### src/rtl/cdb_broadcaster.sv
// Transmit end of the common data bus: per-source result FIFOs feeding a
// round-robin arbiter that drives one registered broadcast per cycle.
module cdb_broadcaster #(
  parameter int N_SRC  = 4,
  parameter int DEPTH  = 2,
  parameter int TAG_W  = 4,
  parameter int DATA_W = 32
) (
  input  logic                      clk,
  input  logic                      rst_n,
  input  logic                      flush,
  input  logic [N_SRC-1:0]          src_valid,
  input  logic [N_SRC*TAG_W-1:0]    src_tag,
  input  logic [N_SRC*DATA_W-1:0]   src_data,
  output logic [N_SRC-1:0]          src_ready,
  output logic                      cdb_valid,
  output logic [TAG_W-1:0]          cdb_tag,
  output logic [DATA_W-1:0]         cdb_data
);

  localparam int PTR_W = (DEPTH > 1) ? $clog2(DEPTH) : 1;
  localparam int CNT_W = $clog2(DEPTH + 1);
  localparam int SEL_W = (N_SRC > 1) ? $clog2(N_SRC) : 1;

  logic [N_SRC-1:0]  not_empty;
  logic [N_SRC-1:0]  pop;
  logic [TAG_W-1:0]  head_tag  [N_SRC];
  logic [DATA_W-1:0] head_data [N_SRC];

  logic              grant_valid;
  logic [SEL_W-1:0]  grant_idx;
  logic [SEL_W-1:0]  cand;
  logic [SEL_W-1:0]  rr_ptr_reg;

  for (genvar gi = 0; gi < N_SRC; gi++) begin : g_src
    logic [TAG_W-1:0]  tag_mem  [DEPTH];
    logic [DATA_W-1:0] data_mem [DEPTH];
    logic [PTR_W-1:0]  wr_ptr_reg;
    logic [PTR_W-1:0]  rd_ptr_reg;
    logic [CNT_W-1:0]  count_reg;
    logic              push;
    logic [TAG_W-1:0]  in_tag;
    logic [DATA_W-1:0] in_data;

    assign in_tag  = src_tag[gi*TAG_W +: TAG_W];
    assign in_data = src_data[gi*DATA_W +: DATA_W];

    // Ready looks only at the registered count, so there is no valid-to-ready path.
    assign src_ready[gi] = rst_n && (count_reg < CNT_W'(DEPTH)) && !flush;

    // Tag 0 means "no producer": the handshake completes but nothing is stored.
    assign push = src_valid[gi] && src_ready[gi] && (in_tag != '0);

    assign not_empty[gi] = (count_reg != '0);
    assign pop[gi]       = grant_valid && (grant_idx == SEL_W'(gi));
    assign head_tag[gi]  = tag_mem[rd_ptr_reg];
    assign head_data[gi] = data_mem[rd_ptr_reg];

    always_ff @(posedge clk) begin
      if (push) begin
        tag_mem[wr_ptr_reg]  <= in_tag;
        data_mem[wr_ptr_reg] <= in_data;
      end
    end

    always_ff @(posedge clk or negedge rst_n) begin
      if (!rst_n) begin
        wr_ptr_reg <= '0;
        rd_ptr_reg <= '0;
        count_reg  <= '0;
      end else if (flush) begin
        wr_ptr_reg <= '0;
        rd_ptr_reg <= '0;
        count_reg  <= '0;
      end else begin
        if (push) wr_ptr_reg <= wr_ptr_reg + PTR_W'(1);
        if (pop[gi]) rd_ptr_reg <= rd_ptr_reg + PTR_W'(1);
        case ({push, pop[gi]})
          2'b10:   count_reg <= count_reg + CNT_W'(1);
          2'b01:   count_reg <= count_reg - CNT_W'(1);
          default: count_reg <= count_reg;
        endcase
      end
    end
  end

  // First non-empty source at or after rr_ptr, wrapping around.
  always_comb begin
    grant_valid = 1'b0;
    grant_idx   = '0;
    cand        = '0;
    for (int k = 0; k < N_SRC; k++) begin
      cand = SEL_W'((int'(rr_ptr_reg) + k) % N_SRC);
      if (!grant_valid && not_empty[cand]) begin
        grant_valid = 1'b1;
        grant_idx   = cand;
      end
    end
  end

  always_ff @(posedge clk or negedge rst_n) begin
    if (!rst_n) begin
      rr_ptr_reg <= '0;
      cdb_valid  <= 1'b0;
      cdb_tag    <= '0;
      cdb_data   <= '0;
    end else if (flush) begin
      rr_ptr_reg <= '0;
      cdb_valid  <= 1'b0;
      cdb_tag    <= '0;
      cdb_data   <= '0;
    end else if (grant_valid) begin
      rr_ptr_reg <= (grant_idx == SEL_W'(N_SRC - 1)) ? '0 : grant_idx + SEL_W'(1);
      cdb_valid  <= 1'b1;
      cdb_tag    <= head_tag[grant_idx];
      cdb_data   <= head_data[grant_idx];
    end else begin
      cdb_valid  <= 1'b0;
      cdb_tag    <= '0;
      cdb_data   <= '0;
    end
  end

endmodule
### config.mk
export PLATFORM = asap7
export DESIGN_NAME = cdb_broadcaster
export DESIGN_NICKNAME = d
export VERILOG_FILES = /design/src/rtl/cdb_broadcaster.sv
export SDC_FILE = /design/constraint.sdc
export NUM_CORES = 1
export LEC_CHECK = 0
export BUFFER_PORTS_ARGS = -buffer_cell BUFx2_ASAP7_75t_R
export CORE_ASPECT_RATIO = 0.6
export CORE_MARGIN = 0.75
export CORE_UTILIZATION = 62
export CORNER = TC
export DETAILED_ROUTE_END_ITERATION = 10
export GPL_TIMING_DRIVEN = 0
export PLACE_DENSITY = 0.82
export SLEW_MARGIN = 25
export SYNTH_ARGS = -nofsm -noshare
export SYNTH_HDL_FRONTEND = slang
export SYNTH_SLANG_ARGS = --single-unit
### constraint.sdc
# times in ps, capacitances in fF
create_clock -name clk -period 450 [get_ports clk]
set_input_delay 22.5 -clock clk [delete_from_list [all_inputs] [get_ports clk]]
set_output_delay 22.5 -clock clk [all_outputs]
set_load 2 [all_outputs]
* Word level (Yosys, flattened, before mapping) *
Memory sizes are Yosys's and may differ from the RTL's.
Cells that the tools add are included.

word-level totals
  register bits = 55
  memory bits (writable) = 288
  output and inout bits = 41
  logic and storage cells = 177
  memories kept = 8

memory list
  name               depth  bits a word  rd ports  clocked after Yosys merged registers in  wr ports  line  source
  g_src[0].data_mem  2      32           1         0                                        1         37    logic [DATA_W-1:0] data_mem [DEPTH];
  g_src[1].data_mem  2      32           1         0                                        1         37
  g_src[2].data_mem  2      32           1         0                                        1         37
  g_src[3].data_mem  2      32           1         0                                        1         37
  g_src[0].tag_mem   2      4            1         0                                        1         36    logic [TAG_W-1:0] tag_mem [DEPTH];
  g_src[1].tag_mem   2      4            1         0                                        1         36
  2 more memories    n/a    n/a          n/a       n/a                                      n/a       n/a

cells by class
  add/sub/neg operators = 20
  magnitude comparators = 9
  equality and inequality tests = 11
  mux-type cells = 63
  bitwise logic cells = 1
  reduce and logical (&&, ||, !) cells = 49

operators with widths
  cell                   number
  $mux W32               4
  $bmux W32 S2           1
  $mux W1                34
  $reduce_bool A2 Y1     13
  $logic_and A1 B1 Y1    23
  $mux W2                11
  $mux W4                4
  $pmux W2 S2            4
  $reduce_bool A4 Y1     4
  $add A2 B1 Y2 const B  6
  $eq A2 B2 Y1 const B   6
  $lt A2 B3 Y1 const B   4
  $reduce_bool A3 Y1     4
  $eq A2 B1 Y1 const B   5
  $add A1 B1 Y1 const B  8
  $bmux W1 S2            4
  $bmux W4 S2            1
  $lt A2 B2 Y1 const B   4
  $sub A2 B1 Y2 const B  4
  $add A2 B2 Y2 const B  2
  $logic_not A1 Y1       4
  $ge A3 B3 Y1 const B   1
  $not A2 Y3             1
  $logic_not A2 Y1       1

* Depth between registers and ports, before layout *
Gate-level depths: netlist of run 1.

  depth after elaboration = 19
  depth in mapped cells = 10
  depth with buffers taken out = 6

* Least setup slack after synthesis of run 1 *
Ideal clock, no wire load.

  kind = register to register
  start = register g_src[2].count_reg[0]
  end = register cdb_data[17]
  data arrival time = 284.1 ps
  required time = 431.2 ps
  slack = 147.1 ps
  cell stages (with the launch flop) = 9
  buffers on the path = 2
  clock period less this slack = 302.9 ps
  path through = DFFASRHQNx1 -> AND4x1 -> AO221x1 -> OR3x1 -> BUFx3 -> NOR3x2 -> BUFx2 -> OA21x2 -> AO21x2

between the ends
  word-level cells in the longest chain between the ends = 19
  elaborated cells between the ends (all ways) = 29

RTL lines
  element                                      line  source
  from (decl)                                  40    logic [CNT_W-1:0] count_reg;
  from (signal assigned)                       79    2'b10: count_reg <= count_reg + CNT_W'(1);
  from (signal assigned)                       80    2'b01: count_reg <= count_reg - CNT_W'(1);
  from (signal assigned)                       81    default: count_reg <= count_reg;
  $reduce_bool A2 Y1 (*)                       54    assign not_empty[gi] = (count_reg != '0);
  $bmux W1 S2                                  94    if (!grant_valid && not_empty[cand]) begin
  $mux W1 (not written as such)                94
  $mux W1                                      94
  $logic_not A1 Y1                             94
  $logic_and A1 B1 Y1                          94
  $mux W1                                      94
  $logic_not A1 Y1                             94
  (+2 left out)                                n/a
  $logic_not A1 Y1                             94
  $logic_and A1 B1 Y1                          94
  $mux W2                                      94
  $not A2 Y3 (not written as such)             116   cdb_data <= head_data[grant_idx];
  $bmux W32 S2                                 116
  $mux W32 (not written as such) (2 in a row)  116
  $mux W32 (*)                                 112   end else if (grant_valid) begin
  $mux W32 (*)                                 107   end else if (flush) begin
  to (signal assigned)                         116
  to (decl)                                    18    output logic [DATA_W-1:0] cdb_data

Every way passes the cells marked *; elsewhere a longest branch is shown, timed or not. The select of a mux whose other input is x is not followed.
A chain may end at the register's enable or synchronous reset.

* Worst setup path after layout of run 1 *
  start = register g_src[1].count_reg[0]
  end = register cdb_data[22]

between the ends
  word-level cells in the longest chain between the ends = 19
  elaborated cells between the ends (all ways) = 29

RTL lines
  element                                      line
  from (decl)                                  40
  from (signal assigned)                       79
  from (signal assigned)                       80
  from (signal assigned)                       81
  $reduce_bool A2 Y1 (*)                       54
  $bmux W1 S2                                  94
  $mux W1 (not written as such)                94
  $mux W1                                      94
  $logic_not A1 Y1                             94
  $logic_and A1 B1 Y1                          94
  $mux W1                                      94
  $logic_not A1 Y1                             94
  (+2 left out)                                n/a
  $logic_not A1 Y1                             94
  $logic_and A1 B1 Y1                          94
  $mux W2                                      94
  $not A2 Y3 (not written as such)             116
  $bmux W32 S2                                 116
  $mux W32 (not written as such) (2 in a row)  116
  $mux W32 (*)                                 112
  $mux W32 (*)                                 107

Marks and branches as above.

==> impl_metrics.env, run 1 <==
export IMPL_status="finished clean"
export IMPL_holdPathStages=5
export IMPL_gp_congestion=0.610
export IMPL_synth_warnings=1
export IMPL_whs_ps=1.38
export IMPL_total_power_w=0.00388
export IMPL_ys_types=33
export IMPL_hp_start="src_data[98]"
export IMPL_final_max_slew_viol_count=0
export IMPL_wl_per_cell_um=2.41
export IMPL_dieHeight_um=16.3
export IMPL_area_delta_synth_final_pct=29.7
export IMPL_clkTransAtPathRegs_ps=20
export IMPL_netlist_area_um2=227
export IMPL_vias=19500
export IMPL_grt_pass1_wl_um=9230
export IMPL_drive_above_1_share=0.458
export IMPL_p_leak_nw=253
export IMPL_via_per_inst=7.33
export IMPL_period_needed_ps=361
export IMPL_p_per_area_nw_per_um2=13200
export IMPL_start_util=0.631
export IMPL_cap_violations=0
export IMPL_avgSynthCellArea_um2=0.130
export IMPL_ant_nets=0
export IMPL_cts_tree="done"
export IMPL_path_class="reg -> reg"
export IMPL_h_tree_depth=1
export IMPL_io_pin_count=192
export IMPL_rr_endpoint="cdb_data[22]"
export IMPL_irDropWorstVdd_mv=4.93
export IMPL_rrSetupSlack_ps=89
export IMPL_synth_area_leader_cell="DFFHQNx1"
export IMPL_clkLatencyLatePin_ps=92
export IMPL_startpoint_type="flip-flop"
export IMPL_dp_hpwl_um=4330
export IMPL_finalCritPeriodShare=0.802
export IMPL_core_area_um2=360
export IMPL_finalHoldViolations=0
export IMPL_grt_ovfl_total=0
export IMPL_numCtsBuffers=18
export IMPL_end_kind="flip-flop"
export IMPL_fp_dieW_um=26.2
export IMPL_final_common_cell="BUFx2"
export IMPL_fin_cells=2658
export IMPL_r2r_cells=8
export IMPL_hold_end="g_src[3].data_mem[1][2]"
export IMPL_clockRootBuffer="BUFx8"
export IMPL_syn_inst=1741
export IMPL_drtPass1Iterations=4
export IMPL_grt_pass1_vias=17300
export IMPL_grt_max_degree=60
export IMPL_nNetsFinal=2689
export IMPL_largest_register="g_src.data_mem"
export IMPL_num_rows=54
export IMPL_largest_reg_flops=256
export IMPL_hold_class="in -> reg"
export IMPL_skew_ps=9.01
export IMPL_synth_seq_cells=343
export IMPL_port_buffer_count=190
export IMPL_antenna_cells=0
export IMPL_wl_um=6400
export IMPL_most_common_layout_cells="BUFx2 (802), AO21x1 (297), DFFHQNx1 (288), NOR2x1 (249), INVx1 (194)"
export IMPL_drt_iter0_markers=534
export IMPL_yosysSeqAreaShare=0.462
export IMPL_critPathRequiredTime_ps=517
export IMPL_rsz0062_at_grt="false"
export IMPL_cp_max_fo=10
export IMPL_fp_dieArea_um2=427
export IMPL_cts_sinks=343
export IMPL_setup_viol=0
export IMPL_dpl_cell_count=2093
export IMPL_drc_errors=0
export IMPL_synth_area_leaders="DFFHQNx1 (37%), AO21x1 (11%), NOR2x1 (9.6%)"
export IMPL_worstMarginPinSlew_ps=82.4
export IMPL_clockBufferDepth=3
export IMPL_worst_ep_arrival_time_ps=428
export IMPL_slew_limit_headroom=0.742
export IMPL_finish_utilization=0.818
export IMPL_grtUsageTotal=0.174
export IMPL_largestRegisters="g_src.data_mem (256), cdb_data (32), g_src.tag_mem (32)"
export IMPL_max_freq_ghz=2.77
export IMPL_synth_top_area_frac=0.370
export IMPL_timing_setup_tns_ps=0
export IMPL_r2r_start="g_src[1].count_reg[0]"
## worst max-delay path by stage
stage,to,from,depth (start not counted)
3_5_place_dp,g_src[3].data_mem[0][20],rst_n,8
2_1_floorplan,cdb_data[17],g_src[2].count_reg[0],8
6_report,cdb_data[22],g_src[1].count_reg[0],8
4_1_cts,cdb_data[19],g_src[1].count_reg[0],8
3_3_place_gp,g_src[3].data_mem[0][17],rst_n,8
5_1_grt,cdb_data[18],g_src[0].count_reg[0],8
## layout make-up
class / instances / area, µm²
inverter: 194 / 8.53
timing repair buffer: 723 / 53.2
buffer: 127 / 12.1
tap: 108 / 3.15
tie: 55 / 2.41
clock inverter: 3 / 0.539
fill: 1587 / 65.6
multi-input combinational: 1076 / 101
sequential: 343 / 105
clock buffer: 29 / 8.09
## layer usage
| layer | part of all wire | global-route usage | routed length (µm) |
|---|---|---|---|
| M4 | 0.19 | 0.0863 | 1200 |
| M5 | 0.036 | 0.0354 | 229 |
| M6 | 0 | 0 | 0 |
| M7 | 0 | 0 | 0 |
| M2 | 0.33 | 0.412 | 2100 |
| M3 | 0.45 | 0.325 | 2870 |
## synth_stat cells, drive strengths merged
library cell	number
OA21	49
NOR2	251
INV	194
NAND2	132
OR2	2
AO21	392
OA211	113
AND4	3
TIEHI	1
AND2	15
BUF	127
AO221	3
AND5	1
OR3	14
AND3	82
AOI21	5
OR4	7
XNOR2	4
NOR3	1
NAND3	2
DFFASRHQN	55
DFFHQN	288
## what timing repair did
item,4_1_cts,5_1_grt
endpoints found under the setup margin,0,0
hold endpoints to repair,360,122
hold buffers,426,105
gates resized for setup,0,0
setup buffers,0,0
## stage by stage
| step | worst slack (ps) | cell area (µm²) |
|---|---|---|
| final | 89.1 | 294 |
| after global routing | 84.2 | 294 |
| after CTS | 101 | 286 |
| after detailed placement | 98.5 | 246 |
| after global placement | 60.5 | 246 |
| after floorplan | 147 | 229 |
## cell families (layout without fill, tap and decap cells)
family | count (synthesis) | in the layout | synth area share
AO/OA/AOI/OAI | 562 | 562 | 0.242
buffers and inverters | 321 | 1076 | 0.0910
flip-flops | 343 | 343 | 0.462
AND/OR/NAND/NOR | 510 | 510 | 0.202
XOR/XNOR | 4 | 4 | 0.00283
other | 1 | 55 | 0.000193
## power by group
part / internal (W) / switching [W] / total [W]
Sequential: 0.00133 / 0.000193 / 0.00153
Combinational: 0.000879 / 0.000766 / 0.00164
Clock: 0.000386 / 0.000325 / 0.000711
Total: 0.00260 / 0.00128 / 0.00388
## worst max-delay path: stages, from the launching register on
cell and delay, ps:
DFFASRHQNx1 84, AND2x2 34, AO221x1 35, AOI21x1 21, BUFx3 33, BUFx3 33, BUFx2 37, AO21x1 29
AO21x1 24
Note: power is estimated with default switching activity, not from simulation.
==> run 2: changes to the inputs <==
--- a/config.mk
+++ b/config.mk
@@ -8,11 +8,11 @@
 export BUFFER_PORTS_ARGS = -buffer_cell BUFx2_ASAP7_75t_R
 export CORE_ASPECT_RATIO = 0.6
 export CORE_MARGIN = 0.75
-export CORE_UTILIZATION = 62
+export CORE_UTILIZATION = 54
 export CORNER = TC
 export DETAILED_ROUTE_END_ITERATION = 10
 export GPL_TIMING_DRIVEN = 0
-export PLACE_DENSITY = 0.82
+export PLACE_DENSITY = 0.76
 export SLEW_MARGIN = 25
 export SYNTH_ARGS = -nofsm -noshare
 export SYNTH_HDL_FRONTEND = slang
==> constraint.sdc (replaced) <==
# times in ps, capacitances in fF
create_clock -name clk -period 320 [get_ports clk]
set_input_delay 16 -clock clk [delete_from_list [all_inputs] [get_ports clk]]
set_output_delay 16 -clock clk [all_outputs]
set_load 2 [all_outputs]
==> impl_metrics.env, run 2 (synthesized netlist as in run 1, its figures left out) <==
export IMPL_drtPass1Iterations=4
export IMPL_cap_violations=0
export IMPL_fp_dieArea_um2=486
export IMPL_setup_viol=39
export IMPL_grt_pass1_wl_um=9370
export IMPL_drive_above_1_share=0.481
export IMPL_io_pin_count=192
export IMPL_ant_nets=0
export IMPL_num_rows=58
export IMPL_grt_max_degree=28
export IMPL_max_freq_ghz=2.84
export IMPL_cts_sinks=343
export IMPL_grtUsageTotal=0.153
export IMPL_skew_ps=10.7
export IMPL_dieHeight_um=17.4
export IMPL_worst_ep_arrival_time_ps=431
export IMPL_final_max_slew_viol_count=0
export IMPL_clockBufferDepth=3
export IMPL_wl_um=6640
export IMPL_clkTransAtPathRegs_ps=23
export IMPL_whs_ps=2.18
export IMPL_wl_per_cell_um=2.37
export IMPL_p_leak_nw=263
export IMPL_numCtsBuffers=18
export IMPL_irDropWorstVdd_mv=7.33
export IMPL_largest_register="g_src.data_mem"
export IMPL_grt_ovfl_total=0
export IMPL_pre_cts_ws_ps=-24.6
export IMPL_crit_chain="AND2x2, AO221x1, AO21x2, BUFx12f, BUFx12f, OA211x2, AO21x1, AO21x2"
export IMPL_via_per_inst=7.13
export IMPL_largestRegisters="g_src.data_mem (256), cdb_data (32), g_src.tag_mem (32)"
export IMPL_rsz0062_at_grt="true"
export IMPL_grt_pass1_vias=17200
export IMPL_start_util=0.549
export IMPL_worstMarginPinSlew_ps=89.8
export IMPL_status="complete, but fails checks"
export IMPL_fp_dieW_um=28.0
export IMPL_core_area_um2=414
export IMPL_p_per_area_nw_per_um2=18100
export IMPL_cp_max_fo=8
export IMPL_total_power_w=0.00549
export IMPL_drc_errors=0
export IMPL_placed_cell_area_um2=248
export IMPL_finalCritPeriodShare=1.10
export IMPL_h_tree_depth=1
export IMPL_vias=20000
export IMPL_area_delta_synth_final_pct=33.9
export IMPL_cts_tree="done"
export IMPL_final_common_cell="BUFx2"
export IMPL_gp_congestion=0.602
export IMPL_antenna_cells=0
export IMPL_end_kind="flip-flop"
export IMPL_final_area_um2=304
export IMPL_drt_iter0_markers=504
export IMPL_period_needed_ps=352
export IMPL_largest_reg_flops=256
export IMPL_clkLatencyLatePin_ps=93
export IMPL_violations="setup timing"
export IMPL_fin_cells=2805
export IMPL_critical_path_slowest_cell="DFFASRHQNx1"
export IMPL_path_class="reg -> reg"
export IMPL_startpoint_type="flip-flop"
export IMPL_dp_hpwl_um=4450
export IMPL_most_common_layout_cells="BUFx2 (894), AO21x1 (297), DFFHQNx1 (288), NOR2x1 (247), INVx1 (193)"
export IMPL_finalHoldViolations=0
export IMPL_slew_limit_headroom=0.719
export IMPL_critPathRequiredTime_ps=399
export IMPL_port_buffer_count=190
export IMPL_clockRootBuffer="BUFx8"
export IMPL_max_stage_delay_ps=82
export IMPL_setup_ws_ps=-32.0
export IMPL_dpl_cell_count=2133
export IMPL_nNetsFinal=2798
export IMPL_hold_class="in -> reg"
[run 2: cell count changes in the layout (fill, tap and decap cells not counted), moves of 3 or more]
cell	change
BUFx4f	+8
BUFx12f	+6
BUFx3	+3
BUFx2	+92
[run 2: final cells by class]
cell class	count	area [µm²]
timing repair buffer	832	61.3
inverter	194	8.53
fill	2021	110
multi-input combinational	1076	102
tap	146	4.26
buffer	127	13.2
clock inverter	5	0.554
clock buffer	27	7.14
tie	55	2.41
sequential	343	105
[run 2: path summary, 6_finish.rpt]
kind	start	end	slack, ps	depth (start not counted)
min reg2reg	g_src[3].data_mem[1][24]	g_src[3].data_mem[1][24]	65	2
min	src_data[30]	g_src[0].data_mem[1][30]	2	5
max in group asynchronous	rst_n	rr_ptr_reg[1]	269	6
min in group asynchronous	rst_n	cdb_data[3]	10	6
max	g_src[3].count_reg[0]	cdb_data[17]	-32	8
max reg2reg	g_src[3].count_reg[0]	cdb_data[17]	-32	8
[run 2: power breakdown]
part	switching (W)	leakage (nW)	internal [W]
clock network	0.000459	11.8	0.000479
registers	0.000263	74.3	0.00187
logic	0.00111	177	0.00130
[run 2: through the flow]
| stage | setup TNS, ps | utilization |
|---|---|---|
| after floorplan | 0 | - |
| after global placement | -12298 | 0.598 |
| after detailed placement | -618 | 0.599 |
| after CTS | -375 | 0.698 |
| after global routing | -781 | 0.735 |
| final | -835 | 0.735 |
[run 2: worst max-delay path: cells and delay by family (launching register included)]
kind            cells  cell delay [ps]
compound gates      5              168
flops               1               82
buf+inv             2               46
simple gates        1               35
[run 2: what timing repair did]
item	CTS	global route
gates resized for setup	14	21
pin swaps	4	9
gates cloned	1	3
setup buffers	7	2
hold buffers	435	192
setup endpoints to repair	34	59
hold endpoints to repair	366	208
[run 2: metal layers]
layer | global-route usage | routed length [µm]
M7 | 0 | 0
M6 | 0 | 2
M5 | 0.0233 | 195
M4 | 0.0636 | 1130
M3 | 0.283 | 2940
M2 | 0.382 | 2370
==> run 3: changes to the inputs <==
--- a/config.mk
+++ b/config.mk
@@ -8,11 +8,11 @@
 export BUFFER_PORTS_ARGS = -buffer_cell BUFx2_ASAP7_75t_R
 export CORE_ASPECT_RATIO = 0.6
 export CORE_MARGIN = 0.75
-export CORE_UTILIZATION = 54
+export CORE_UTILIZATION = 62
 export CORNER = TC
 export DETAILED_ROUTE_END_ITERATION = 10
 export GPL_TIMING_DRIVEN = 0
-export PLACE_DENSITY = 0.76
+export PLACE_DENSITY = 0.82
 export SLEW_MARGIN = 25
 export SYNTH_ARGS = -nofsm -noshare
 export SYNTH_HDL_FRONTEND = slang
==> constraint.sdc (replaced) <==
# times in ps, capacitances in fF
create_clock -name clk -period 430 [get_ports clk]
set_input_delay 21.5 -clock clk [delete_from_list [all_inputs] [get_ports clk]]
set_output_delay 21.5 -clock clk [all_outputs]
set_load 2 [all_outputs]
==> impl_metrics.env, run 3 (synthesized netlist as in run 1, its figures left out) <==
export IMPL_skew_ps=8.85
export IMPL_most_common_layout_cells="BUFx2 (812), AO21x1 (297), DFFHQNx1 (288), NOR2x1 (249), INVx1 (194)"
export IMPL_grt_max_degree=60
export IMPL_grt_pass1_vias=17300
export IMPL_drt_iter0_markers=514
export IMPL_startpoint_type="flip-flop"
export IMPL_rsz0062_at_grt="false"
export IMPL_cp_max_fo=10
export IMPL_largest_reg_flops=256
export IMPL_io_pin_count=192
export IMPL_dieHeight_um=16.3
export IMPL_drive_above_1_share=0.460
export IMPL_p_per_area_nw_per_um2=13800
export IMPL_nNetsFinal=2699
export IMPL_postCtsSetupBuffers=0
export IMPL_critPathRequiredTime_ps=497
export IMPL_status="finished clean"
export IMPL_num_rows=54
export IMPL_numCtsBuffers=18
export IMPL_crit_chain="AND2x2, AO221x1, AOI21x1, BUFx3, BUFx3, BUFx2, AO21x1, AO21x1"
export IMPL_cts_tree="done"
export IMPL_worst_ep_arrival_time_ps=425
export IMPL_ant_nets=0
export IMPL_dpl_cell_count=2093
export IMPL_wl_um=6420
export IMPL_rrSetupSlack_ps=72
export IMPL_slew_limit_headroom=0.746
export IMPL_drtPass1Iterations=4
export IMPL_grt_ovfl_total=0
export IMPL_max_stage_delay_ps=84
export IMPL_drc_errors=0
export IMPL_placed_cell_area_um2=246
export IMPL_final_common_cell="BUFx2"
export IMPL_period_needed_ps=358
export IMPL_path_class="reg -> reg"
export IMPL_grt_pass1_wl_um=9230
export IMPL_fin_cells=2668
export IMPL_cp_top_family="compound AO/OA/AOI/OAI gates"
export IMPL_start_util=0.631
export IMPL_fill_cells=1583
export IMPL_dp_hpwl_um=4330
export IMPL_p_leak_nw=253
export IMPL_wl_per_cell_um=2.41
export IMPL_largestRegisters="g_src.data_mem (256), cdb_data (32), g_src.tag_mem (32)"
export IMPL_hp_start="src_data[98]"
export IMPL_h_tree_depth=1
export IMPL_cts_hold_buffers=426
export IMPL_finalCritPeriodShare=0.833
export IMPL_rr_endpoint="cdb_data[22]"
export IMPL_setup_viol=0
export IMPL_finalHoldViolations=0
export IMPL_r2r_start="g_src[1].count_reg[0]"
export IMPL_antenna_cells=0
export IMPL_vias=19500
export IMPL_core_area_um2=360
export IMPL_clockBufferDepth=3
export IMPL_worstMarginPinSlew_ps=81.2
export IMPL_max_freq_ghz=2.79
export IMPL_r2r_cells=8
export IMPL_area_delta_synth_final_pct=30.0
export IMPL_final_seq_area_um2=105
export IMPL_clkTransAtPathRegs_ps=20
export IMPL_irDropWorstVdd_mv=5.16
export IMPL_final_max_slew_viol_count=0
export IMPL_port_buffer_count=190
export IMPL_path_depth=8
export IMPL_fp_dieW_um=26.2
export IMPL_cts_sinks=343
export IMPL_hold_class="in -> reg"
export IMPL_cap_violations=0
export IMPL_crit_buf_inv=3
export IMPL_startpoint="g_src[1].count_reg[0]"
export IMPL_finish_utilization=0.820
export IMPL_multiInputGateArea_um2=101
export IMPL_clkLatencyLatePin_ps=91
export IMPL_ctsResizeCount=0
export IMPL_final_area_um2=295
export IMPL_largest_register="g_src.data_mem"
export IMPL_holdPathStages=5
export IMPL_clockRootBuffer="BUFx8"
export IMPL_critical_path_slowest_cell="DFFASRHQNx1"
export IMPL_end_kind="flip-flop"
export IMPL_gp_congestion=0.610
export IMPL_grtUsageTotal=0.174
export IMPL_hold_end="g_src[3].data_mem[1][2]"
export IMPL_via_per_inst=7.31
export IMPL_total_power_w=0.00406
export IMPL_timing_setup_tns_ps=0
export IMPL_fp_dieArea_um2=427
-- run 3: worst max path at each step --
stage / end / slack, ps
floorplan: cdb_data[17] / 127
global placement: g_src[3].data_mem[0][17] / 42
detailed placement: g_src[3].data_mem[0][20] / 79
CTS: cdb_data[19] / 81
global route: cdb_data[18] / 64
finish: cdb_data[22] / 72
-- run 3: worst reg2reg max path: cells and delay by family, from the launching register on --
family / cells / stage delay, ps
DFF: 1 / 84
AOI/OAI and AO/OA: 4 / 111
and+or+nand+nor: 1 / 35
buffers and inverters: 3 / 105
-- run 3: area by class of cell --
class,count,area share
sequential,343,0.355
multi-input combinational,1076,0.344
timing repair buffer,733,0.183
buffer,127,0.0411
inverter,194,0.0289
clock buffer,29,0.0274
tap,108,0.0107
tie,55,0.00816
clock inverter,3,0.00183
-- run 3: power by group --
| part | leakage, nW | internal (W) | total, W | switching (W) |
|---|---|---|---|---|
| logic | 166 | 0.000921 | 0.00172 | 0.000800 |
| registers | 74.3 | 0.00140 | 0.00160 | 0.000201 |
| clock network | 13.1 | 0.000404 | 0.000745 | 0.000341 |
-- run 3: layer usage --
metal  vias to the layer above  global-route usage  routed length [µm]
M1                        7272                   -                   -
M2                       10200               0.412                2120
M3                        1826               0.325                2890
M4                         252              0.0863                1170
M5                           6              0.0354                 232
M6                           2                   0                   3
M7                           -                   0                   3
-- run 3: per-stage QoR --
| stage | hold slack [ps] | setup WS [ps] |
|---|---|---|
| 6_report | 0.837 | 71.7 |
| 5_1_grt | -0.0826 | 64.2 |
| 4_1_cts | -43.7 | 80.8 |
| 3_5_place_dp | 42.7 | 79.5 |
| 3_3_place_gp | 43.2 | 41.5 |
| 2_1_floorplan | 0.337 | 127 |
